<file path="src/rtl/skew_feeder_if.sv">
`default_nettype none
// ============================================================================
// Module      : skew_feeder_if
// Description : Bundle of the operand-A input stream and the skewed row-lane
//               outputs of the systolic-array skew feeder.
//               master : stream producer / output consumer (drives in_*)
//               slave  : the feeder itself (drives in_ready and all outputs)
//   in_valid   - in_data/in_last valid this cycle
//   in_ready   - feeder accepts a vector this cycle
//   in_data    - one column of operand A, slice i = element for row lane i
//   in_last    - final vector of the current tile (qualified by in_valid)
//   row_data   - skewed per-lane data, slice i drives array row i
//   row_valid  - per-lane data valid
//   array_ctrl - array activity flag (OR of row_valid)
//   tile_done  - one-cycle pulse when the tile has left lane N-1
//   vec_count  - vectors accepted in the current tile (saturating)
// Revision    : 1.0 - initial release
// ============================================================================
interface skew_feeder_if #(
  parameter int N         = 4,
  parameter int bit_width = 8
);
  logic                     in_valid;
  logic                     in_ready;
  logic [N*bit_width-1:0]   in_data;
  logic                     in_last;
  logic [N*bit_width-1:0]   row_data;
  logic [N-1:0]             row_valid;
  logic                     array_ctrl;
  logic                     tile_done;
  logic [15:0]              vec_count;

  modport master (
    output in_valid, in_data, in_last,
    input  in_ready, row_data, row_valid, array_ctrl, tile_done, vec_count
  );

  modport slave (
    input  in_valid, in_data, in_last,
    output in_ready, row_data, row_valid, array_ctrl, tile_done, vec_count
  );
endinterface
`default_nettype wire

</file>
<file path="src/rtl/skew_feeder.sv">
`default_nettype none
// ============================================================================
// Module      : skew_feeder
// Description : Feeds one column of operand A per cycle into the row lanes of
//               an N-row systolic array. Lane i delays its element by i+1
//               cycles so the array sees the classic diagonal wavefront.
//               After the last vector of a tile the feeder stalls input for N
//               cycles (DRAIN) so consecutive tiles never share the lanes.
// Ports       : clk   - single clock, rising edge
//               reset - asynchronous, active-low reset
//               bus   - skew_feeder_if.slave (input stream + lane outputs)
// Revision    : 1.0 - initial release
// ============================================================================
module skew_feeder #(
  parameter int N         = 4,
  parameter int bit_width = 8
) (
  input wire          clk,
  input wire          reset,
  skew_feeder_if.slave bus
);

  localparam int C_CW = (N > 1) ? $clog2(N) : 1;

  localparam logic [1:0] C_IDLE   = 2'd0;
  localparam logic [1:0] C_STREAM = 2'd1;
  localparam logic [1:0] C_DRAIN  = 2'd2;

  logic [1:0]             state_q, state_d;
  logic [C_CW-1:0]        cnt_q, cnt_d;
  logic [15:0]            vec_count_q, vec_count_d;
  logic                   w_accept;
  logic                   w_in_ready;
  logic                   w_tile_done;
  logic [N*bit_width-1:0] w_row_data;
  logic [N-1:0]           w_row_valid;

  assign w_accept = bus.in_valid & w_in_ready;

  // --------------------------------------------------------------------------
  // FSM: state register
  // --------------------------------------------------------------------------
  always_ff @(posedge clk or negedge reset) begin
    if (!reset) begin
      state_q <= C_IDLE;
      cnt_q   <= '0;
    end else begin
      state_q <= state_d;
      cnt_q   <= cnt_d;
    end
  end

  // --------------------------------------------------------------------------
  // FSM: next state. The drain counter is loaded with N-1 on entry so DRAIN
  // spans exactly N cycles, i.e. until the last element leaves lane N-1.
  // --------------------------------------------------------------------------
  always_comb begin
    state_d = state_q;
    cnt_d   = cnt_q;
    case (state_q)
      C_IDLE, C_STREAM: begin
        if (w_accept) begin
          if (bus.in_last) begin
            state_d = C_DRAIN;
            cnt_d   = C_CW'(N - 1);
          end else begin
            state_d = C_STREAM;
          end
        end
      end
      C_DRAIN: begin
        if (cnt_q == '0) begin
          state_d = C_IDLE;
        end else begin
          cnt_d = cnt_q - C_CW'(1);
        end
      end
      default: begin
        state_d = C_IDLE;
        cnt_d   = '0;
      end
    endcase
  end

  // --------------------------------------------------------------------------
  // FSM: outputs
  // --------------------------------------------------------------------------
  always_comb begin
    w_in_ready  = (state_q != C_DRAIN);
    w_tile_done = (state_q == C_DRAIN) && (cnt_q == '0);
  end

  // --------------------------------------------------------------------------
  // Vector counter: saturating, cleared right after tile_done. No accept can
  // coincide with tile_done because input is stalled during DRAIN.
  // --------------------------------------------------------------------------
  always_comb begin
    vec_count_d = vec_count_q;
    if (w_tile_done) begin
      vec_count_d = '0;
    end else if (w_accept && (vec_count_q != 16'hFFFF)) begin
      vec_count_d = vec_count_q + 16'd1;
    end
  end

  always_ff @(posedge clk or negedge reset) begin
    if (!reset) begin
      vec_count_q <= '0;
    end else begin
      vec_count_q <= vec_count_d;
    end
  end

  // --------------------------------------------------------------------------
  // Lane delay lines. Lane i has i+1 stages. Non-accept cycles inject a zero
  // element with valid 0, which keeps lane data zero whenever valid is low.
  // --------------------------------------------------------------------------
  for (genvar i = 0; i < N; i++) begin : g_lane
    logic [i:0][bit_width-1:0] dat_q, dat_d;
    logic [i:0]                vld_q, vld_d;

    always_comb begin
      dat_d    = '0;
      vld_d    = '0;
      dat_d[0] = w_accept ? bus.in_data[i*bit_width +: bit_width] : '0;
      vld_d[0] = w_accept;
      for (int k = 1; k <= i; k++) begin
        dat_d[k] = dat_q[k-1];
        vld_d[k] = vld_q[k-1];
      end
    end

    always_ff @(posedge clk or negedge reset) begin
      if (!reset) begin
        dat_q <= '0;
        vld_q <= '0;
      end else begin
        dat_q <= dat_d;
        vld_q <= vld_d;
      end
    end

    assign w_row_data[i*bit_width +: bit_width] = dat_q[i];
    assign w_row_valid[i]                       = vld_q[i];
  end

  // --------------------------------------------------------------------------
  // Outputs
  // --------------------------------------------------------------------------
  assign bus.in_ready   = w_in_ready;
  assign bus.row_data   = w_row_data;
  assign bus.row_valid  = w_row_valid;
  assign bus.array_ctrl = |w_row_valid;
  assign bus.tile_done  = w_tile_done;
  assign bus.vec_count  = vec_count_q;

endmodule
`default_nettype wire

</file>
<file path="src/flat_wrapper.sv">
// flat-port wrapper written by rule: the top's interface ports become plain ports
module skew_feeder_flat 
#(
  parameter int N         = 4,
  parameter int bit_width = 8
)
  (clk, reset, bus_in_valid, bus_in_data, bus_in_last, bus_in_ready, bus_row_data, bus_row_valid, bus_array_ctrl, bus_tile_done, bus_vec_count);
  skew_feeder_if #(.N(N), .bit_width(bit_width)) bus_i ();
  input wire clk;
  input wire reset;
  input wire logic [$bits(bus_i.in_valid)-1:0] bus_in_valid;
  input wire logic [$bits(bus_i.in_data)-1:0] bus_in_data;
  input wire logic [$bits(bus_i.in_last)-1:0] bus_in_last;
  output wire logic [$bits(bus_i.in_ready)-1:0] bus_in_ready;
  output wire logic [$bits(bus_i.row_data)-1:0] bus_row_data;
  output wire logic [$bits(bus_i.row_valid)-1:0] bus_row_valid;
  output wire logic [$bits(bus_i.array_ctrl)-1:0] bus_array_ctrl;
  output wire logic [$bits(bus_i.tile_done)-1:0] bus_tile_done;
  output wire logic [$bits(bus_i.vec_count)-1:0] bus_vec_count;
  assign bus_i.in_valid = bus_in_valid;
  assign bus_i.in_data = bus_in_data;
  assign bus_i.in_last = bus_in_last;
  assign bus_in_ready = bus_i.in_ready;
  assign bus_row_data = bus_i.row_data;
  assign bus_row_valid = bus_i.row_valid;
  assign bus_array_ctrl = bus_i.array_ctrl;
  assign bus_tile_done = bus_i.tile_done;
  assign bus_vec_count = bus_i.vec_count;
  skew_feeder #(.N(N), .bit_width(bit_width)) u_core (.clk(clk), .reset(reset), .bus(bus_i));
endmodule
</file>
<file path="config.mk">
export PLATFORM = ihp-sg13g2
export DESIGN_NAME = skew_feeder_flat
export DESIGN_NICKNAME = d
export VERILOG_FILES = /design/src/rtl/skew_feeder_if.sv /design/src/rtl/skew_feeder.sv /design/src/flat_wrapper.sv
export SDC_FILE = /design/constraint.sdc
export NUM_CORES = 1
export LEC_CHECK = 0
export BUFFER_PORTS_ARGS = -buffer_cell sg13g2_buf_2
export CAP_MARGIN = 20
export CORE_UTILIZATION = 52
export DETAILED_ROUTE_END_ITERATION = 7
export GPL_TIMING_DRIVEN = 0
export PLACE_DENSITY = 0.89
export SYNTH_ARGS = -nofsm -noshare
export SYNTH_HDL_FRONTEND = slang
export SYNTH_SLANG_ARGS = --single-unit
</file>
<file path="constraint.sdc">
create_clock -name clk -period 1.2 [get_ports clk]
set_input_delay 0 -clock clk [delete_from_list [all_inputs] [get_ports clk]]
set_output_delay 0 -clock clk [all_outputs]
set_load 0.01 [all_outputs]
</file>
==> flow_summary.ini, run 1 <==
[route]
wl_metal2_mm = 6.79
dr.first_iter.drc_count = 118
avgRoutedWirePerCell_um = 26.6
route.detailed.drc = 0
routed_wl_mm = 11.2
postRouteAntennaNets = 0
num_vias = 2369
viasPerCell = 5.64
dr_wl_metal4_um = 357
metal3_length_mm = 4.04
top_layer = Metal4
first_pass_iters = 4

[timing]
worstMarginPinSlew_ns = 0.245
timing.fmax_mhz = 872
drv_fanout = 1
worst_slack_ns = 0.0537
final-setup-viol-count = 0
hold_viol_final = 0
fin_crit_sh_pct = 95.5
slew_violations = 0
skew_ns = 0.00458
fin_crit_ns = 1.15
relSlewSlack_pct = 90.2

[setup_path]
worstSetupPathType = reg -> reg
cp_max_fo = 4
reg2reg_from = u_core.bus.vec_count[8]$_DFFE_PN0P_
crit_path_end_kind = register
cp-start-kind = register
crit_arrival_ns = 1.36
cp-startpoint = u_core.bus.vec_count[8]$_DFFE_PN0P_
ff2ff_path_depth = 5
crit_required_ns = 1.41

[flow_run]
drv_cap = 0

[cts]
cts_tree = done
cts.sinks = 104
clockBufferDepth = 2
clkLatencyLatePin_ns = 0.33
numCtsBuffers = 17
path_clk_slew_ns = 0.04
cts-root-buf = buf_4
htree_levels = 4

[placed_design]
dp_hpwl_mm = 7.80
io_buffers = 90
pre_cts_ws_ns = -0.116
place.gp.congestion = 0.504
place_area_um2 = 7410

[yosys]
ys_ff_latch = 104
synth.largest_area_cell = dfrbpq_1
synthDistinctLibCells = 26
synth_fp_nets = 274
avgSynthCellArea_um2 = 27.0
synth-seq-area-share_pct = 79.3
synth_cells = 238
yosysWarnings = 1
synth_top_area_share_pct = 79.3
syn_area_um2 = 6420
yosys-top-cells-area = dfrbpq_1, and2_1, mux2_1

[floorplanning]
floorplan.die_area_um2 = 21400
io_pins = 91
tap_cells = 0
row_count = 29
core_um2 = 12200
die_h_um = 146
start_util_pct = 52.9
dieWidth_um = 146

[pwr]
peakVddDrop_mv = 7.98
power_density_nw_per_um2 = 1010
total_leakage_power_nw = 294

[final_layout]
fin_nets = 450
n_fill_cell = 517
seqCellArea_um2 = 5100
antenna_cells = 0
multi_input_area_um2 = 1210
drive_above_1_share_pct = 31.0
syn_to_final_growth_pct = 32.6
stdcell_area_um2 = 8520

[global_route]
grt_usage_pct = 7.34
overflow = 0
grt_pass1_vias = 2361
grt_start_max_net_pins = 17
antenna_found_initial = 0
grt_pass1_wl_mm = 17.2

[status]
violations = max-fanout violations
status = finished, violations left

[min_path]
hold_path_class = in -> async
synth_stat cells:
master,n
nand3b_1,1
and3_1,2
nor2b_2,1
or4_1,1
nand3_1,6
a22oi_1,1
buf_2,2
a221oi_1,4
and4_1,4
nor3_2,2
inv_1,12
nor4_2,4
o21ai_1,5
nand4_1,4
or3_2,1
nor2b_1,2
nor3_1,6
inv_4,1
and2_1,36
nand2_1,5
nor2_1,13
buf_1,5
a21oi_1,8
mux2_1,6
dfrbpq_1,104
or2_1,2
what timing repair did:
| item | CTS | global route |
|---|---|---|
| setup buffers | 3 | 7 |
| gates cloned | 0 | 0 |
| gates resized for setup | 3 | 6 |
| hold buffers | 35 | 0 |
| setup endpoints to repair | 35 | 36 |
| pin swaps | 0 | 4 |
| hold endpoints to repair | 36 | 0 |
cell families after synthesis:
| kind of cell | after synthesis | share of synthesized area [%] |
|---|---|---|
| compound gates | 18 | 2.91 |
| mux | 6 | 1.69 |
| buf+inv | 20 | 2.03 |
| simple gates | 90 | 14.1 |
| flops | 104 | 79.3 |
critical path, stage by stage, from the launching register on:
cell and delay [ns]:
dfrbpq_1 0.22, nand4_1 0.14, buf_2 0.13, or2_1 0.17, nor4_2 0.18, mux2_1 0.20
registers in the layout, indices dropped and copies added, names as in the netlist:
register,flops
u_core.state_q,2
u_core.g_lane.vld_q,4
u_core.bus.vec_count,16
u_core.g_lane.dat_q,8
u_core.bus.row_data,24
u_core.cnt_q,2
u_core.g_lane.dat_d,48
final cells by class:
type	count	share of cell area, %
flip-flops and latches	104	59.8
inverters	13	0.894
clock inverters	8	0.511
multi-input cells	114	14.2
clock buffers	17	4.60
plain buffers	6	0.532
repair buffers	158	19.5
worst paths after layout:
kind | end | slack (ns)
hold reg to reg | u_core.bus.row_data[25]$_DFF_PN0_ | 0.19
setup reg to reg | u_core.bus.vec_count[12]$_DFFE_PN0P_ | 0.05
max in group asynchronous | u_core.g_lane[3].dat_d[18]$_DFF_PN0_ | 0.27
min in group clk | u_core.g_lane[0].dat_q[7]$_DFF_PN0_ | 0.19
hold / removal | u_core.g_lane[3].dat_d[24]$_DFF_PN0_ | 0.13
setup / recovery | u_core.bus.vec_count[12]$_DFFE_PN0P_ | 0.05
routing by layer:
metal   GRT usage (%)  vias up
Metal4          0.151        0
Metal3           9.58       63
Metal2           21.1     1065
Metal5              0        -
Metal1              -     1241
stage by stage:
stage / total power, mW / TNS, ns / hold WS, ns / cells / util, %
floorplan: 6.17 / 0 / 0.0865 / 238 / -
global placement: 6.63 / -19.08 / 0.150 / 328 / 59.6
detailed placement: 6.72 / -2.87 / 0.151 / 351 / 60.9
CTS: 8.64 / 0 / 0.126 / 414 / 69.5
global route: 8.92 / -0.00675 / 0.158 / 420 / 70.1
finish: 8.61 / 0 / 0.127 / 420 / 70.1
placed cells by master (no fill, tap or decap):
cell           instances
buf_1                 28
nand2_1                5
mux2_1                 6
nor2b_2                1
nor3_2                 2
dfrbpq_1             103
inv_1                 20
nor4_2                 4
o21ai_1                5
nor3_1                 6
or4_1                  1
nor2b_1                2
nand4_1                4
and3_1                 2
buf_4                  4
a22oi_1                1
buf_8                 16
buf_2                 98
and2_1                36
dlygate4sd3_1         35
nand3b_1               1
a221oi_1               4
or2_1                  2
inv_4                  1
nand3_1                6
and4_1                 4
nor2_1                11
dfrbpq_2               1
nor2_2                 2
a21oi_1                8
or3_2                  1
report_power, final:
group,switching [mW],internal (mW)
Sequential,0.222,5.52
Clock,0.788,1.02
Combinational,0.540,0.511
No activity file was read; power rests on OpenSTA's default activity.
==> inputs of run 2 (changes only) <==
REMOVE_ABC_BUFFERS = 1   (was unset)
==> run 2 against run 1 <==
The run still ends with max-fanout violations unresolved; setup slack got worse by 0.0027 ns; critical path depth increased by 2; first-iteration DRC count rose by 6.8%; non-clock buffer count shrank 2; clock skew hardly changed; clock power barely moved; routed wire length grew 0.38%; largest power group unchanged.
==> flow_summary.ini, run 2 (synthesized netlist as in run 1, its figures left out) <==
[status]
status = finished, violations left
violations = max-fanout violations

[placed_design]
place_area_um2 = 7380
pre_cts_ws_ns = -0.0431
io_buffers = 90
dp_hpwl_mm = 7.78
placed_cells = 348
place.gp.congestion = 0.524

[final_layout]
layout_commonest_cell = dfrbpq_1
antenna_cells = 0
stdcell_area_um2 = 8510
syn_to_final_growth_pct = 32.5
largest_reg_flops = 48
fin_nets = 448
fin_cells = 418
n_fill_cell = 495
layout_common_cells = dfrbpq_1, buf_2, and2_1
drive_above_1_share_pct = 31.6

[cts]
htree_levels = 4
path_clk_slew_ns = 0.04
clockBufferDepth = 2
cts_tree = done
cts.sinks = 104
clkLatencyLatePin_ns = 0.33
cts-root-buf = buf_4
numCtsBuffers = 17

[timing]
hold_viol_final = 0
worstMarginPinSlew_ns = 0.249
slew_violations = 0
relSlewSlack_pct = 90.1
skew_ns = 0.00481
fin_crit_ns = 1.15
final-setup-viol-count = 0
timing.fmax_mhz = 870
worst_slack_ns = 0.0510
fin_tns_setup_ns = 0
fin_crit_sh_pct = 95.8
drv_fanout = 1

[floorplanning]
tap_cells = 0
start_util_pct = 52.9
core_um2 = 12200
dieWidth_um = 146
row_count = 29
io_pins = 91
floorplan.die_area_um2 = 21400
die_h_um = 146

[route]
metal3_length_mm = 4.01
dr_wl_metal4_um = 287
first_pass_iters = 4
routed_wl_mm = 11.2
viasPerCell = 5.52
route.detailed.drc = 0
num_vias = 2306
dr.first_iter.drc_count = 126
postRouteAntennaNets = 0
wl_metal2_mm = 6.91
avgRoutedWirePerCell_um = 26.8

[global_route]
grt_usage_pct = 7.40
overflow = 0
grt_pass1_wl_mm = 17.4
grt_start_max_net_pins = 17
grt_pass1_vias = 2388
antenna_found_initial = 0

[setup_path]
cp-start-kind = register
cp_max_fo = 6
crit_arrival_ns = 1.36
worstSetupPathType = reg -> reg
crit_path_end_kind = register
crit_required_ns = 1.41

[pwr]
total_leakage_power_nw = 301
power_density_nw_per_um2 = 1010
total_power_mw = 8.62
peakVddDrop_mv = 14.5

[flow_run]
drv_cap = 0

[min_path]
hold_path_class = in -> async
run 2: cell type report:
class	count	area [µm²]	share of cell area, %
clock inverters	8	43.5	0.512
repair buffers	162	1690	19.9
clock buffers	17	392	4.60
multi-input cells	114	1210	14.2
flip-flops and latches	104	5100	59.9
inverters	13	76.2	0.895
run 2: critical path, stage by stage (launching register included):
cell and delay, ns:
dfrbpq_2 0.21, nor2b_2 0.11, buf_2 0.12, inv_4 0.05, nand3_1 0.09, buf_4 0.12, nor3_1 0.14, mux2_1 0.19
run 2: final timing paths:
path                            slack (ns)                             endpoint  depth (start not counted)                            startpoint
worst max-delay path                  0.05  u_core.bus.vec_count[5]$_DFFE_PN0P_                          7         u_core.state_q[1]$_DFFE_PN0P_
worst min-delay path                  0.03        u_core.state_q[0]$_DFFE_PN0P_                          2                                 reset
worst max register to register        0.05  u_core.bus.vec_count[5]$_DFFE_PN0P_                          7         u_core.state_q[1]$_DFFE_PN0P_
worst min register to register        0.19    u_core.bus.row_data[31]$_DFF_PN0_                          0  u_core.g_lane[3].dat_d[31]$_DFF_PN0_
max in group asynchronous             0.58  u_core.bus.vec_count[4]$_DFFE_PN0P_                          4                                 reset
min in group clk                      0.18  u_core.g_lane[0].dat_q[3]$_DFF_PN0_                          3                        bus_in_data[3]
run 2: repair_timing:
action | in CTS | in global routing
setup buffers | 5 | 5
pin swaps | 2 | 5
resized for setup | 1 | 8
hold buffers | 35 | 0
hold endpoints to repair | 37 | 0
endpoints found under the setup margin | 17 | 21
run 2: stage by stage:
step                      hold WS, ns  util, %
final                          0.0264     70.0
after global routing           0.0307     70.0
after CTS                      0.0278     69.4
after detailed placement        0.151     60.7
after global placement          0.150     59.1
after floorplan                0.0865        -
run 2: routing by layer:
metal | share of wire, % | global-route usage [%]
Metal2 | 62 | 21.6
Metal3 | 36 | 9.53
Metal5 | 0.17 | 0
Metal4 | 2.6 | 0
run 2: report_power, final:
part           switching, mW  internal (mW)
registers              0.220           5.52
logic                  0.530          0.506
clock network          0.814           1.03
==> inputs of run 3 (changes only) <==
SETUP_SLACK_MARGIN = 0.4   (was unset)
==> run 3 against run 2 <==
The flow still finishes with violations (max-fanout violations); sequential share of layout area decreased by 5.4 points; register-to-register slack improved by 0.06 ns; die area unchanged; fmax increased by 5.7%; sequential power about the same; non-clock buffer count increased by 47; critical endpoint is now u_core.bus.vec_count[2]$_DFFE_PN0P_; largest cell class unchanged; largest power group unchanged.
==> flow_summary.ini, run 3 (synthesized netlist as in run 1, its figures left out) <==
[pwr]
power_density_nw_per_um2 = 989
peakVddDrop_mv = 9.01
total_power_mw = 9.32
total_leakage_power_nw = 268

[floorplanning]
floorplan.die_area_um2 = 21400
io_pins = 91
start_util_pct = 52.9
core_um2 = 12200
dieWidth_um = 146
tap_cells = 0
row_count = 29
die_h_um = 146

[route]
routed_wl_mm = 12.9
viasPerCell = 5.49
avgRoutedWirePerCell_um = 27.7
metal3_length_mm = 4.46
dr.first_iter.drc_count = 186
first_pass_iters = 4
num_vias = 2552
top_layer = Metal4
route.detailed.drc = 0
wl_metal2_mm = 7.74
dr_wl_metal4_um = 705
postRouteAntennaNets = 0

[cts]
clockBufferDepth = 2
numCtsBuffers = 17
cts.sinks = 104
path_clk_slew_ns = 0.04
htree_levels = 4
cts-root-buf = buf_4
clkLatencyLatePin_ns = 0.34
cts_tree = done

[timing]
slew_violations = 0
fin_tns_setup_ns = 0
fin_crit_ns = 1.09
worstMarginPinSlew_ns = 0.248
skew_ns = 0.00619
whs_ns = 0.0239
hold_viol_final = 0
rsz0062_at_grt = true
drv_fanout = 1
fin_crit_sh_pct = 90.6
timing.fmax_mhz = 920
final-setup-viol-count = 0
relSlewSlack_pct = 90.1

[placed_design]
placed_cells = 348
io_buffers = 90
place.gp.congestion = 0.524
dp_hpwl_mm = 7.78

[final_layout]
multi_input_area_um2 = 1260
fin_cells = 465
seqCellArea_um2 = 5130
fin_nets = 495
layout_commonest_cell = buf_2
drive_above_1_share_pct = 38.9
syn_to_final_growth_pct = 46.6
fin_util_pct = 77.5
antenna_cells = 0
largest_reg_flops = 48
layout_common_cells = buf_2, dfrbpq_1, buf_1
n_fill_cell = 429

[status]
status = finished, violations left
violations = max-fanout violations

[setup_path]
crit_arrival_ns = 1.26
crit_required_ns = 1.37
crit_top_cell = buf_2
cp-start-kind = register
crit_chain = nand4_1, buf_2, buf_2, nor3_2, buf_2, a21oi_2, a221oi_1
crit_path_end_kind = register
critPathSlowestCell = dfrbpq_2
slowest_delay_ns = 0.19
worstSetupPathType = reg -> reg
cp_max_fo = 3
rrSetupSlack_ns = 0.11

[global_route]
grt_usage_pct = 8.28
overflow = 0
grt_pass1_vias = 2667
antenna_found_initial = 0
grt_pass1_wl_mm = 19.5
grt_start_max_net_pins = 17

[min_path]
hold_path_class = in -> async

[flow_run]
drv_cap = 0
[run 3: per-layer routing]
metal,vias up,GRT usage [%]
Metal4,0,0.713
Metal2,1119,23.9
Metal5,-,0
Metal1,1335,-
Metal3,98,10.3
[run 3: area by class of cell]
type,count,area share [%]
clock buffers,17,4.16
clock inverters,8,0.462
inverters,13,0.886
multi-input cells,114,13.4
flip-flops and latches,104,54.4
repair buffers,209,26.7
[run 3: stage by stage]
step / setup slack, ns / instance area (µm²)
2_1_floorplan: -0.218 / 6370
3_3_place_gp: -0.721 / 7190
3_5_place_dp: -0.0431 / 7380
4_1_cts: 0.150 / 9070
5_1_grt: 0.00879 / 9420
6_report: 0.113 / 9420
[run 3: critical path, delay by kind of cell (launching register included)]
family	cells	cell delay [ns]
buf+inv	3	0.30
flops	1	0.19
compound gates	2	0.22
simple gates	2	0.20
[run 3: worst paths after layout]
check,cells after the start,endpoint,startpoint
worst max-delay path,7,u_core.bus.vec_count[2]$_DFFE_PN0P_,u_core.bus.vec_count[10]$_DFFE_PN0P_
worst min-delay path,2,u_core.state_q[0]$_DFFE_PN0P_,reset
worst max register to register,7,u_core.bus.vec_count[2]$_DFFE_PN0P_,u_core.bus.vec_count[10]$_DFFE_PN0P_
worst min register to register,0,u_core.bus.row_data[31]$_DFF_PN0_,u_core.g_lane[3].dat_d[31]$_DFF_PN0_
max in group asynchronous,4,u_core.bus.vec_count[13]$_DFFE_PN0P_,reset
min in group clk,4,u_core.bus.vec_count[3]$_DFFE_PN0P_,bus_in_valid
[run 3: power breakdown]
part           switching, mW  internal, mW  total [mW]
logic                  0.747         0.987        1.73
clock network          0.820          1.03        1.85
registers              0.190          5.55        5.74
total                   1.76          7.56        9.32
[run 3: timing repair]
item / CTS / global route
resized for setup: 59 / 28
endpoints found under the hold margin: 37 / 0
hold buffers: 36 / 0
setup buffers: 39 / 17
pin swaps: 30 / 29
setup endpoints to repair: 52 / 56
